===== config.mk =====
export PLATFORM = ihp-sg13g2
export DESIGN_NAME = svc_uart_rx
export DESIGN_NICKNAME = d
export VERILOG_FILES = /design/src/rtl/svc_uart_rx.sv
export SDC_FILE = /design/constraint.sdc
export NUM_CORES = 1
export LEC_CHECK = 0
export BUFFER_PORTS_ARGS = -buffer_cell sg13g2_buf_2
export CAP_MARGIN = 10
export CORE_MARGIN = 22
export CORE_UTILIZATION = 62
export CTS_CLUSTER_SIZE = 4
export DETAILED_ROUTE_END_ITERATION = 8
export GPL_TIMING_DRIVEN = 0
export PLACE_DENSITY_LB_ADDON = 0.3
export RECOVER_POWER = 25
export SYNTH_ARGS = -nofsm -noshare
export SYNTH_HDL_FRONTEND = slang
export SYNTH_SLANG_ARGS = --single-unit

===== constraint.sdc =====
create_clock -name clk -period 3.34 [get_ports clk]
set_input_delay 0.668 -clock clk [delete_from_list [all_inputs] [get_ports clk]]
set_output_delay 0.668 -clock clk [all_outputs]
set_load 0.05 [all_outputs]

===== src/rtl/svc_uart_rx.sv =====
// 8N1 UART receiver with valid/ready byte handoff, framing-error and overrun pulses.
// Define SVC_UART_RX_SYNC_EN to pass urx_pin through a 2-flop synchronizer (+2 cycles latency).
module svc_uart_rx #(
  parameter int CLOCK_FREQ = 25_000_000,
  parameter int BAUD_RATE  = 115_200
) (
  input  logic       clk,
  input  logic       rst_n,
  input  logic       urx_pin,
  output logic       urx_valid,
  output logic [7:0] urx_data,
  input  logic       urx_ready,
  output logic       urx_frame_err,
  output logic       urx_overrun
);

  localparam int CLKS_PER_BIT = CLOCK_FREQ / BAUD_RATE;
  localparam int HALF_BIT     = CLKS_PER_BIT / 2;
  localparam int TW           = $clog2(CLKS_PER_BIT + 1);

  generate
    if (CLKS_PER_BIT < 4) begin : g_bad_rate
      $error("svc_uart_rx: CLKS_PER_BIT must be at least 4");
    end
  endgenerate

  typedef enum logic [1:0] {
    S_IDLE,
    S_START,
    S_DATA,
    S_STOP
  } state_t;

  logic          rx_s;
  state_t        state;
  logic [TW-1:0] timer;
  logic [2:0]    bit_idx;
  logic [7:0]    shreg;
  logic          expire;

`ifdef SVC_UART_RX_SYNC_EN
  logic [1:0] sync_q;

  always_ff @(posedge clk or negedge rst_n) begin
    if (!rst_n) begin
      sync_q <= '1;
    end else begin
      sync_q <= {sync_q[0], urx_pin};
    end
  end

  assign rx_s = sync_q[1];
`else
  assign rx_s = urx_pin;
`endif

  // Timer counts down to 1; the edge that sees 1 is the sampling edge.
  assign expire = (timer == TW'(1));

  always_ff @(posedge clk or negedge rst_n) begin
    if (!rst_n) begin
      state         <= S_IDLE;
      timer         <= '0;
      bit_idx       <= '0;
      shreg         <= '0;
      urx_valid     <= 1'b0;
      urx_data      <= '0;
      urx_frame_err <= 1'b0;
      urx_overrun   <= 1'b0;
    end else begin
      urx_frame_err <= 1'b0;
      urx_overrun   <= 1'b0;
      if (urx_valid && urx_ready) begin
        urx_valid <= 1'b0;
      end

      case (state)
        S_IDLE: begin
          if (!rx_s) begin
            state <= S_START;
            timer <= TW'(HALF_BIT);
          end
        end
        S_START: begin
          if (expire) begin
            if (!rx_s) begin
              state   <= S_DATA;
              timer   <= TW'(CLKS_PER_BIT);
              bit_idx <= '0;
            end else begin
              state <= S_IDLE;
              timer <= '0;
            end
          end else begin
            timer <= timer - TW'(1);
          end
        end
        S_DATA: begin
          if (expire) begin
            shreg[bit_idx] <= rx_s;
            timer          <= TW'(CLKS_PER_BIT);
            if (bit_idx == 3'd7) begin
              state <= S_STOP;
            end else begin
              bit_idx <= bit_idx + 3'd1;
            end
          end else begin
            timer <= timer - TW'(1);
          end
        end
        S_STOP: begin
          if (expire) begin
            state <= S_IDLE;
            timer <= '0;
            if (!rx_s) begin
              urx_frame_err <= 1'b1;
            end else if (urx_valid && !urx_ready) begin
              urx_overrun <= 1'b1;
            end else begin
              // Overrides the accept-clear above when completion coincides with an accept.
              urx_valid <= 1'b1;
              urx_data  <= shreg;
            end
          end else begin
            timer <= timer - TW'(1);
          end
        end
        default: begin
          state <= S_IDLE;
          timer <= '0;
        end
      endcase
    end
  end

endmodule

Word level (Yosys, flattened, before mapping)
Cells that the tools add are included.
- add/sub/neg operators: 2
- $mul: 0
- div/mod/pow operators: 0
- order comparisons: 2
- equal/unequal tests: 12
- shifts and indexed selects: 0
- muxes and demuxes: 33
- bitwise operators: 1
- reduce and logical (&&, ||, !) cells: 10
- operators with widths (kind ; count):
    8-bit two-way mux ; 5
    8-bit case mux with 4 select lines ; 1
    2-bit != test (second input constant) ; 7
    1-bit two-way mux ; 13
    2-bit two-way mux ; 6
    3-bit two-way mux ; 4
    5-bit AND reduction ; 2
    8-bit bitwise mux ; 1
    8-bit by 1-bit == test with 1-bit output (second input constant) ; 1
    2-bit case mux with 4 select lines ; 1
    8-bit by 1-bit subtractor with 8-bit output (second input constant) ; 1
    3-bit case mux with 2 select lines ; 1
    2-bit == test (second input constant) ; 2
    3-bit by 4-bit less-than comparator with 1-bit output (second input constant) ; 1
    4-bit AND reduction ; 1
    3-bit by 1-bit adder with 3-bit output (second input constant) ; 1
    1-bit demux with 3-bit select ; 1
    3-bit == test (second input constant) ; 1
    3-bit by 1-bit greater-or-equal comparator with 1-bit output (second input constant) ; 1
    1-bit logical AND ; 3
    2-bit by 1-bit == test with 1-bit output (second input constant) ; 1
    2-bit zero test ; 1
    2-bit AND reduction ; 1
    2-bit nonzero test ; 1
    other kinds (2) ; 2
- register bits: 32
- bits in latches: 0
- bits in writable memories: 0
- ROM bits: 0
- output and inout bits: 11
- memories: 0

Longest topological paths before layout
Gate-level depths: netlist of run 1.
- word-level depth: 6
- depth in mapped cells: 6
- gate-level depth less buffers: 5

Worst setup path after synthesis of run 1
OpenSTA, ideal clock, no wires.
- kind: input-to-reg
- from: input urx_ready
- to: register urx_data[0]
- library setup time: 123 ps
- arrival time: 1202 ps
- setup slack: 2014 ps
- stages on the path: 5
- cells stage by stage: nand2b_1 nor2b_1 and2_1 buf_4 mux2_1
- longest elaborated chain between the ends: 4
- RTL lines (item ; RTL line ; source):
    start, declared ; 12 ; input logic urx_ready,
    1-bit zero test ; 117 ; end else if (urx_valid && !urx_ready) begin
    1-bit logical AND ; 117 ;
    1-bit NOT (no source line) ; - ;
    4-bit AND reduction (no source line) ; - ;
    end signal, assigned ; 122 ; urx_data <= shreg;
    end, declared ; 11 ; output logic [7:0] urx_data,
No other way between the ends.
A chain may end at the register's enable or synchronous reset.

Worst setup path after layout of run 1
- from: register timer[4]
- to: register timer[3]
- longest elaborated chain between the ends: 3
- elaborated cells between the ends (all ways): 5
- RTL lines (item ; RTL line ; source):
    start, declared ; 36 ; logic [TW-1:0] timer;
    start signal, assigned ; 81 ; timer <= TW'(HALF_BIT);
    start signal, assigned ; 88 ; timer <= TW'(CLKS_PER_BIT);
    start signal, assigned ; 95 ; timer <= timer - TW'(1);
    8-bit by 1-bit == test with 1-bit output (*) ; 58 ; assign expire = (timer == TW'(1));
    8-bit two-way mux, on equally long branches ; 112, 85, 99 ;
    8-bit case mux with 4 select lines (*) ; 77 ; case (state)
Every way passes the cells marked *; elsewhere a longest branch is shown, timed or not.

==> results of run 1 <==
## worst max-delay path: stages, from the launching register on
cell and delay [ns]:
dfrbpq_1 0.23, nor3_1 0.18, and4_1 0.27, buf_8 0.11
buf_1 0.16, a21o_1 0.15, a22oi_1 0.08, nand2_1 0.06
## flip-flops by register name, indices dropped and copies added, names as in the netlist
register,flops
urx_frame_err,1
bit_idx,3
urx_data,8
state,2
urx_valid,1
shreg,8
urx_overrun,1
timer,8
## routing by layer
layer,up-vias,part of all wire,GRT usage
Metal1,621,-,-
Metal2,560,0.56,0.142
Metal4,0,0.021,0
Metal3,26,0.42,0.0764
Metal5,-,0,0
## through the flow
step	cells	setup WS, ns
finish	182	1.97
global route	182	1.88
CTS	182	2.01
detailed placement	173	1.76
global placement	163	1.88
floorplan	149	2.01
## cells in the mapped netlist (2+ instances only)
| cell type | number |
|---|---|
| dfrbpq_1 | 32 |
| mux2_1 | 16 |
| nand2_1 | 13 |
| o21ai_1 | 11 |
| nor2_1 | 9 |
| a22oi_1 | 8 |
| a21o_1 | 6 |
| nand3_1 | 6 |
| nor2b_1 | 6 |
| nor3_1 | 6 |
| a21oi_1 | 4 |
| inv_1 | 4 |
| buf_1 | 3 |
| nor3_2 | 3 |
| and2_1 | 2 |
| buf_4 | 2 |
| nand2b_1 | 2 |
| nand3b_1 | 2 |
| nor2_2 | 2 |
| nor4_1 | 2 |
| xor2_1 | 2 |
## worst min-delay path by stage
stage / start / to
3_5_place_dp: shreg[3]$_DFFE_PN0P_ / shreg[3]$_DFFE_PN0P_
5_1_grt: shreg[1]$_DFFE_PN0P_ / urx_data[1]$_DFFE_PN0P_
2_1_floorplan: timer[5]$_DFFE_PN0P_ / timer[5]$_DFFE_PN0P_
6_report: shreg[3]$_DFFE_PN0P_ / urx_data[3]$_DFFE_PN0P_
4_1_cts: urx_data[0]$_DFFE_PN0P_ / urx_data[0]$_DFFE_PN0P_
3_3_place_gp: urx_data[3]$_DFFE_PN0P_ / urx_data[3]$_DFFE_PN0P_
## cell families after synthesis
| logic type | count (synthesis) |
|---|---|
| buffers and inverters | 11 |
| XOR/XNOR | 3 |
| multiplexers | 16 |
| flip-flops | 32 |
| AO/OA/AOI/OAI | 29 |
| AND/OR/NAND/NOR | 58 |
## layout make-up
cell class	instances	area, um^2
Inverter	4	21.8
Multi-Input combinational cell	106	1170
Clock buffer	9	81.6
Timing Repair Buffer	24	200
Buffer	7	81.6
Sequential cell	32	1570
Fill cell	196	1220
## where the power goes
group          internal (mW)  switching (mW)
sequential             0.515         0.00134
clock                 0.0527          0.0802
combinational        0.00715          0.0151
total                  0.575          0.0966
==> results.yml, run 1 <==
clock_tree:
  insertion_delay_ns: 0.24
  numCtsBuffers: 9
  cts_max_path_buffers: 2
  cts-root-buf: "buf_2"
  h-tree-depth: 3
  cts_tree: "built"
  cts_setup_buffers: 0
  ctsHoldBuffers: 0
  ctsResizeCount: 0
  clk_pin_slew_worst_paths_ns: 0.07
  clkSinkCount: 32
synth:
  syn_avg_cell_area_um2: 19.1
  netlist_area_mm2: 0.00285
  yosys.area.top_type: "dfrbpq_1"
  yosysSeqAreaShare: 0.550
  synth_comb_area_leader: "simple AND/OR/NAND/NOR gates"
  synth-simple-area-share: 0.191
  yosys-top-cells-area: "dfrbpq_1 55%, mux2_1 10%, o21ai_1 3.5%"
  synth_top_cell_area_share: 0.550
  syn-num-nets: 153
  ys_seq_elements: 32
  syn_inst: 149
  ys.flop_type: "dfrbpq_1"
  ys_types: 29
  yosysWarnings: 1
  synth_xor_area_frac: 0.0153
  synth_mux_area_frac: 0.102
  synth_compound_area_frac: 0.105
detailed_routing:
  routedWlPerCell_um: 24.2
  drt_iter0_markers: 101
  drt_pass1_iterations: 4
  ant_nets: 0
  drt-metal2-wl_um: 2480
  vias: 1207
  drc: 0
  finalWirelength_um: 4400
  metal4_length_um: 93
  via_per_inst: 6.63
  wl_metal3_um: 1830
floorplanning:
  core_area_mm2: 0.00435
  rows: 17
  dieArea_mm2: 0.0125
  die_w_um: 112
  io_pins: 15
  tap_cells: 0
  start_util: 0.656
  die_h_um: 112
worst_setup_path:
  crit_type: "flip-flop to flip-flop"
  reg2reg_slack_ns: 1.97
  endpoint: "timer[3]$_DFFE_PN0P_"
  arrival_ns: 1.49
  ff2ff_path_depth: 7
  cp-startpoint: "timer[4]$_DFFE_PN0P_"
  r2r-start: "timer[4]$_DFFE_PN0P_"
  critPathCaptureType: "flip-flop"
  startpoint_type: "flip-flop"
  r2r-end: "timer[3]$_DFFE_PN0P_"
  required_ns: 3.45
  cp_max_fo: 8
layout:
  layout_common_cells: "32 x dfrbpq_1, 23 x buf_2, 16 x mux2_1"
  nets: 188
  drive_gt1_frac: 0.176
  final_common_cell: "dfrbpq_1"
  area_delta_synth_final_pct: 9.54
  diodes: 0
  stdcell_area_mm2: 0.00312
  fin_util: 0.718
job:
  cap_violations: 0
placed_design:
  place_area_mm2: 0.00305
  place_hpwl_um: 3360
  port_buffers: 14
  gp_congestion: 0.469
global_routing:
  grt_pass1_vias: 1177
  antenna_found_initial: 0
  grt_pass1_wl_um: 7110
  grt_usage: 0.0524
  grt_start_max_net_pins: 9
  grt_overflow: 0
worst_hold_path:
  min-delay-path-class: "flip-flop to flip-flop"
  hold-path-cell-count: 1
timing:
  fin_crit_ns: 1.37
  skew_ns: 0.0179
  worst_pin_slew_ns: 0.228
  holdWs_ns: 0.318
  max_slew_margin: 0.909
  rsz0062_at_grt: "no"
  final_max_slew_viol_count: 0
  setup_viol: 0
  finalHoldViolations: 0
  fmax_ghz: 0.728
  post-route-period-util: 0.412
  tns_ns: 0
  drv_fanout: 0
power:
  ir_drop_mv: 1.70
  p_leak_nw: 92.4
  total_power_mw: 0.672
  power_density_mw_per_mm2: 215
run_status:
  status: "finished, final reports clean"
Power figures use the tool's default switching activity.
==> run 2: changes to the inputs <==
--- a/config.mk
+++ b/config.mk
@@ -8,7 +8,7 @@
 export BUFFER_PORTS_ARGS = -buffer_cell sg13g2_buf_2
 export CAP_MARGIN = 10
 export CORE_MARGIN = 22
-export CORE_UTILIZATION = 62
+export CORE_UTILIZATION = 58
 export CTS_CLUSTER_SIZE = 4
 export DETAILED_ROUTE_END_ITERATION = 8
 export GPL_TIMING_DRIVEN = 0
==> constraint.sdc (replaced) <==
create_clock -name clk -period 1.3 [get_ports clk]
set_input_delay 0.26 -clock clk [delete_from_list [all_inputs] [get_ports clk]]
set_output_delay 0.26 -clock clk [all_outputs]
set_load 0.05 [all_outputs]
==> run 2 against run 1 <==
Non-clock buffer count rose by 2. Power increased to 2.8 times the previous value. Die area increased by 4.2%. Maximum frequency up 12%. Critical path depth unchanged. Via count stayed put. Core utilization down 4.3 points. Largest power group unchanged.
==> results.yml, run 2 (synthesis gave the netlist of run 1 again) <==
run_status:
  status: "finished, final reports clean"
timing:
  rsz0062_at_grt: "no"
  worst_pin_slew_ns: 0.236
  max_slew_margin: 0.906
  setup_viol: 0
  fmax_ghz: 0.818
  drv_fanout: 0
  finalHoldViolations: 0
  final_max_slew_viol_count: 0
  skew_ns: 0.00389
  fin_crit_ns: 1.22
  tns_ns: 0
  fin_ws_ns: 0.0772
  post-route-period-util: 0.941
placed_design:
  place_ws_ns: -0.00799
  gp_congestion: 0.481
  place_area_mm2: 0.00305
  port_buffers: 14
  dp.cells: 173
  place_hpwl_um: 3300
worst_setup_path:
  cp_max_fo: 8
  r2r-start: "timer[4]$_DFFE_PN0P_"
  critPathBufInv: 2
  ff2ff_path_depth: 7
  r2r-end: "timer[0]$_DFFE_PN0P_"
  reg2reg_slack_ns: 0.08
  startpoint_type: "flip-flop"
  cp-startpoint: "timer[4]$_DFFE_PN0P_"
  required_ns: 1.40
  cp_top_family: "simple AND/OR/NAND/NOR gates"
  critPathCaptureType: "flip-flop"
  slowest_delay_ns: 0.24
  crit_chain: "nor3_2 -> and4_2 -> buf_8 -> buf_2 -> a22oi_1 -> o21ai_1 -> a21o_1"
  arrival_ns: 1.33
  crit_type: "flip-flop to flip-flop"
  cpMaxStageDelayCell: "and4_2"
detailed_routing:
  routedWlPerCell_um: 23.7
  metal4_length_um: 57
  ant_nets: 0
  drt_pass1_iterations: 4
  drc: 0
  wl_metal3_um: 2100
  drt-metal2-wl_um: 2200
  drt_iter0_markers: 42
  vias: 1207
  finalWirelength_um: 4360
  via_per_inst: 6.56
clock_tree:
  cts_max_path_buffers: 2
  insertion_delay_ns: 0.22
  h-tree-depth: 3
  clkSinkCount: 32
  clk_pin_slew_worst_paths_ns: 0.04
  ctsHoldBuffers: 0
  cts-root-buf: "buf_4"
  cts_tree: "built"
  numCtsBuffers: 9
layout:
  drive_gt1_frac: 0.185
  finalNonFillerCells: 184
  area_delta_synth_final_pct: 12.1
  final_common_cell: "dfrbpq_1"
  nFillCells: 219
  layout_common_cells: "32 x dfrbpq_1, 16 x buf_1, 16 x mux2_1"
  fin_util: 0.675
  stdcell_area_mm2: 0.00320
  multi_input_area_mm2: 0.00118
  diodes: 0
  reg.largest.list: "shreg: 8 flops, timer: 8 flops, urx_data: 8 flops"
  nets: 190
  regArea_mm2: 0.00157
floorplanning:
  die_w_um: 114
  io_pins: 15
  rows: 18
  start_util: 0.602
  dieArea_mm2: 0.0130
  tap_cells: 0
  die_h_um: 114
  core_area_mm2: 0.00474
global_routing:
  grt_pass1_wl_um: 7050
  grt_pass1_vias: 1223
  grt_overflow: 0
  grt_usage: 0.0514
  grt_start_max_net_pins: 9
  antenna_found_initial: 0
power:
  intPower_mw: 1.60
  switching_share: 0.140
  sequentialPowerShare: 0.716
  power_density_mw_per_mm2: 581
  p_switching_mw: 0.259
  clkPwrFrac: 0.252
  ir_drop_mv: 3.55
  power.share.combinational: 0.031
  p_leak_nw: 115
worst_hold_path:
  min-delay-path-class: "input port to flip-flop"
  min_from: "urx_ready"
  hold-path-cell-count: 3
  min_to: "urx_valid$_DFF_PN0_"
job:
  cap_violations: 0
==> run 2: how the worst max path moves through the flow <==
stage                           end  cells past startpoint
2_1_floorplan  shreg[3]$_DFFE_PN0P_                      6
3_3_place_gp   shreg[3]$_DFFE_PN0P_                      6
3_5_place_dp   timer[0]$_DFFE_PN0P_                      7
4_1_cts        timer[0]$_DFFE_PN0P_                      7
5_1_grt        timer[0]$_DFFE_PN0P_                      7
6_report       timer[0]$_DFFE_PN0P_                      7
==> run 2: timing repair <==
action                                  CTS  global route
resized for setup                         1             1
endpoints found under the setup margin    2             2
setup buffers                             0             2
pin swaps                                 0             1
==> run 2: area by class of cell <==
type,count,share of cell area
sequential,32,0.490
multi-input combinational,106,0.369
timing repair buffer,26,0.0664
clock buffer,9,0.0409
buffer,7,0.0261
inverter,4,0.00681
==> run 2: power groups by stage <==
stage | registers, mW | logic [mW] | clock network, mW
finish | 1.33 | 0.0585 | 0.469
global route | 1.33 | 0.0654 | 0.515
CTS | 1.33 | 0.0589 | 0.477
detailed placement | 1.35 | 0.0579 | 0
global placement | 1.34 | 0.0482 | 0
floorplan | 1.34 | 0.0280 | 0
==> run 2: worst min-delay path, delay by kind of cell <==
kind / cells / cell delay, ns
buf+inv: 1 / 0.05
compound gates: 1 / 0.05
simple gates: 1 / 0.09
==> run 2: per-layer routing <==
layer	global-route usage	up-vias	share of wire
Metal3	0.0866	23	0.48
Metal1	-	624	-
Metal4	0	0	0.013
Metal2	0.123	560	0.50
Metal5	0	-	0
==> run 2: metrics by stage <==
| step | power [mW] | hold WS, ns |
|---|---|---|
| CTS | 1.87 | 0.253 |
| global route | 1.91 | 0.248 |
| finish | 1.86 | 0.260 |
| floorplan | 1.37 | 0.296 |
| global placement | 1.39 | 0.305 |
| detailed placement | 1.40 | 0.308 |
==> run 3: changes to the inputs <==
--- a/config.mk
+++ b/config.mk
@@ -9,9 +9,9 @@
 export CAP_MARGIN = 10
 export CORE_MARGIN = 22
 export CORE_UTILIZATION = 58
+export CTS_BUF_LIST = sg13g2_buf_16
 export CTS_CLUSTER_SIZE = 4
 export DETAILED_ROUTE_END_ITERATION = 8
-export GPL_TIMING_DRIVEN = 0
 export PLACE_DENSITY_LB_ADDON = 0.3
 export RECOVER_POWER = 25
 export SYNTH_ARGS = -nofsm -noshare
==> run 3 against run 2 <==
Via count down 1.2%. Clock power rose to 2.9 times the previous value. Sequential share of layout area down 3.2 points. Worst setup slack better by 0.028 ns. Wire length up 4.7%. Combinational power down 16%. Register-to-register slack better by 0.03 ns. Flip-flop and latch count unchanged. Die area unchanged. First-iteration DRC count down 2.4%. Largest power group is now the clock network.
==> results.yml, run 3 (synthesis gave the netlist of run 1 again) <==
run_status:
  status: "finished, final reports clean"
worst_setup_path:
  critPathCaptureType: "flip-flop"
  slowest_delay_ns: 0.20
  arrival_ns: 1.23
  crit_chain: "nor3_2 -> and4_1 -> buf_1 -> nand2_1 -> nor2_1 -> mux2_1"
  critPathBufInv: 1
  r2r-end: "shreg[5]$_DFFE_PN0P_"
  crit_type: "flip-flop to flip-flop"
  cp_top_family: "simple AND/OR/NAND/NOR gates"
  r2r-start: "timer[5]$_DFFE_PN0P_"
  cpMaxStageDelayCell: "dfrbpq_1"
  startpoint_type: "flip-flop"
  required_ns: 1.34
  cp_max_fo: 6
  ff2ff_path_depth: 6
  reg2reg_slack_ns: 0.10
  cp.depth: 6
floorplanning:
  rows: 18
  die_w_um: 114
  core_area_mm2: 0.00474
  start_util: 0.602
  die_h_um: 114
  dieArea_mm2: 0.0130
  tap_cells: 0
  io_pins: 15
global_routing:
  grt_pass1_vias: 1234
  grt_overflow: 0
  antenna_found_initial: 0
  grt_usage: 0.0534
  grt_start_max_net_pins: 9
  grt_pass1_wl_um: 7440
timing:
  final_max_slew_viol_count: 0
  fmax_ghz: 0.837
  fin_crit_ns: 1.20
  drv_fanout: 0
  skew_ns: 0.00216
  post-route-period-util: 0.919
  max_slew_margin: 0.901
  tns_ns: 0
  finalHoldViolations: 0
  rsz0062_at_grt: "no"
  worst_pin_slew_ns: 0.248
  setup_viol: 0
clock_tree:
  h-tree-depth: 3
  clkSinkCount: 32
  clk_pin_slew_worst_paths_ns: 0.02
  cts-root-buf: "buf_16"
  numCtsBuffers: 9
  ctsResizeCount: 0
  cts_tree: "built"
  cts_setup_buffers: 0
  cts_max_path_buffers: 2
  ctsHoldBuffers: 0
  insertion_delay_ns: 0.16
layout:
  reg.largest.list: "shreg: 8 flops, timer: 8 flops, urx_data: 8 flops"
  nets: 186
  final_common_cell: "dfrbpq_1"
  fin_util: 0.722
  stdcell_area_mm2: 0.00342
  drive_gt1_frac: 0.167
  area_delta_synth_final_pct: 19.8
  layout_common_cells: "32 x dfrbpq_1, 16 x mux2_1, 15 x buf_1"
  diodes: 0
detailed_routing:
  routedWlPerCell_um: 25.4
  drt_iter0_markers: 41
  via_per_inst: 6.62
  drc: 0
  vias: 1192
  drt_pass1_iterations: 4
  finalWirelength_um: 4570
  ant_nets: 0
job:
  cap_violations: 0
power:
  power_density_mw_per_mm2: 801
  total_power_mw: 2.74
  p_leak_nw: 113
  ir_drop_mv: 5.02
worst_hold_path:
  min-delay-path-class: "flip-flop to flip-flop"
  min_from: "urx_data[5]$_DFFE_PN0P_"
  min_to: "urx_data[5]$_DFFE_PN0P_"
  hold-path-cell-count: 1
placed_design:
  gp_congestion: 0.479
  place_area_mm2: 0.00301
  port_buffers: 14
  place_hpwl_um: 3280
[run 3: report_power, final]
group,total [mW],internal [mW],switching (mW)
Combinational,0.0490,0.0157,0.0333
Clock,1.35,1.00,0.346
Sequential,1.34,1.33,0.00809
[run 3: final cells by class]
class	instances	area (um^2)
inverter	4	21.8
fill	182	1320
timing repair buffer	29	241
clock buffer	9	408
multi-input combinational	106	1180
sequential	32	1570
[run 3: worst register-to-register path: stages, from the launching register on]
cell and delay [ns]:
dfrbpq_1 0.20, nor3_2 0.13, and4_1 0.20, buf_1 0.16
nand2_1 0.10, nor2_1 0.10, mux2_1 0.18
[run 3: per-layer routing]
layer   up-vias  share of wire  global-route usage  wire, um
Metal1      620              -                   -         -
Metal2      555           0.50               0.125      2280
Metal3       17           0.48              0.0909      2190
Metal4        0          0.022             0.00268       101
Metal5        -              0                   0         0
[run 3: worst max path at each step]
stage	start	to	slack (ns)
finish	timer[5]$_DFFE_PN0P_	shreg[5]$_DFFE_PN0P_	0.10
global route	timer[5]$_DFFE_PN0P_	timer[7]$_DFFE_PN0P_	0.03
CTS	timer[5]$_DFFE_PN0P_	shreg[5]$_DFFE_PN0P_	0.11
detailed placement	timer[5]$_DFFE_PN0P_	shreg[4]$_DFFE_PN0P_	0.12
global placement	timer[5]$_DFFE_PN0P_	shreg[5]$_DFFE_PN0P_	0.14
floorplan	timer[4]$_DFFE_PN0P_	shreg[3]$_DFFE_PN0P_	0.24
[run 3: per-stage QoR]
| stage | cells | worst slack (ns) | hold slack [ns] |
|---|---|---|---|
| after floorplan | 149 | 0.238 | 0.296 |
| after global placement | 171 | 0.141 | 0.307 |
| after detailed placement | 171 | 0.124 | 0.311 |
| after CTS | 180 | 0.106 | 0.317 |
| after global routing | 180 | 0.0257 | 0.330 |
| final | 180 | 0.105 | 0.314 |
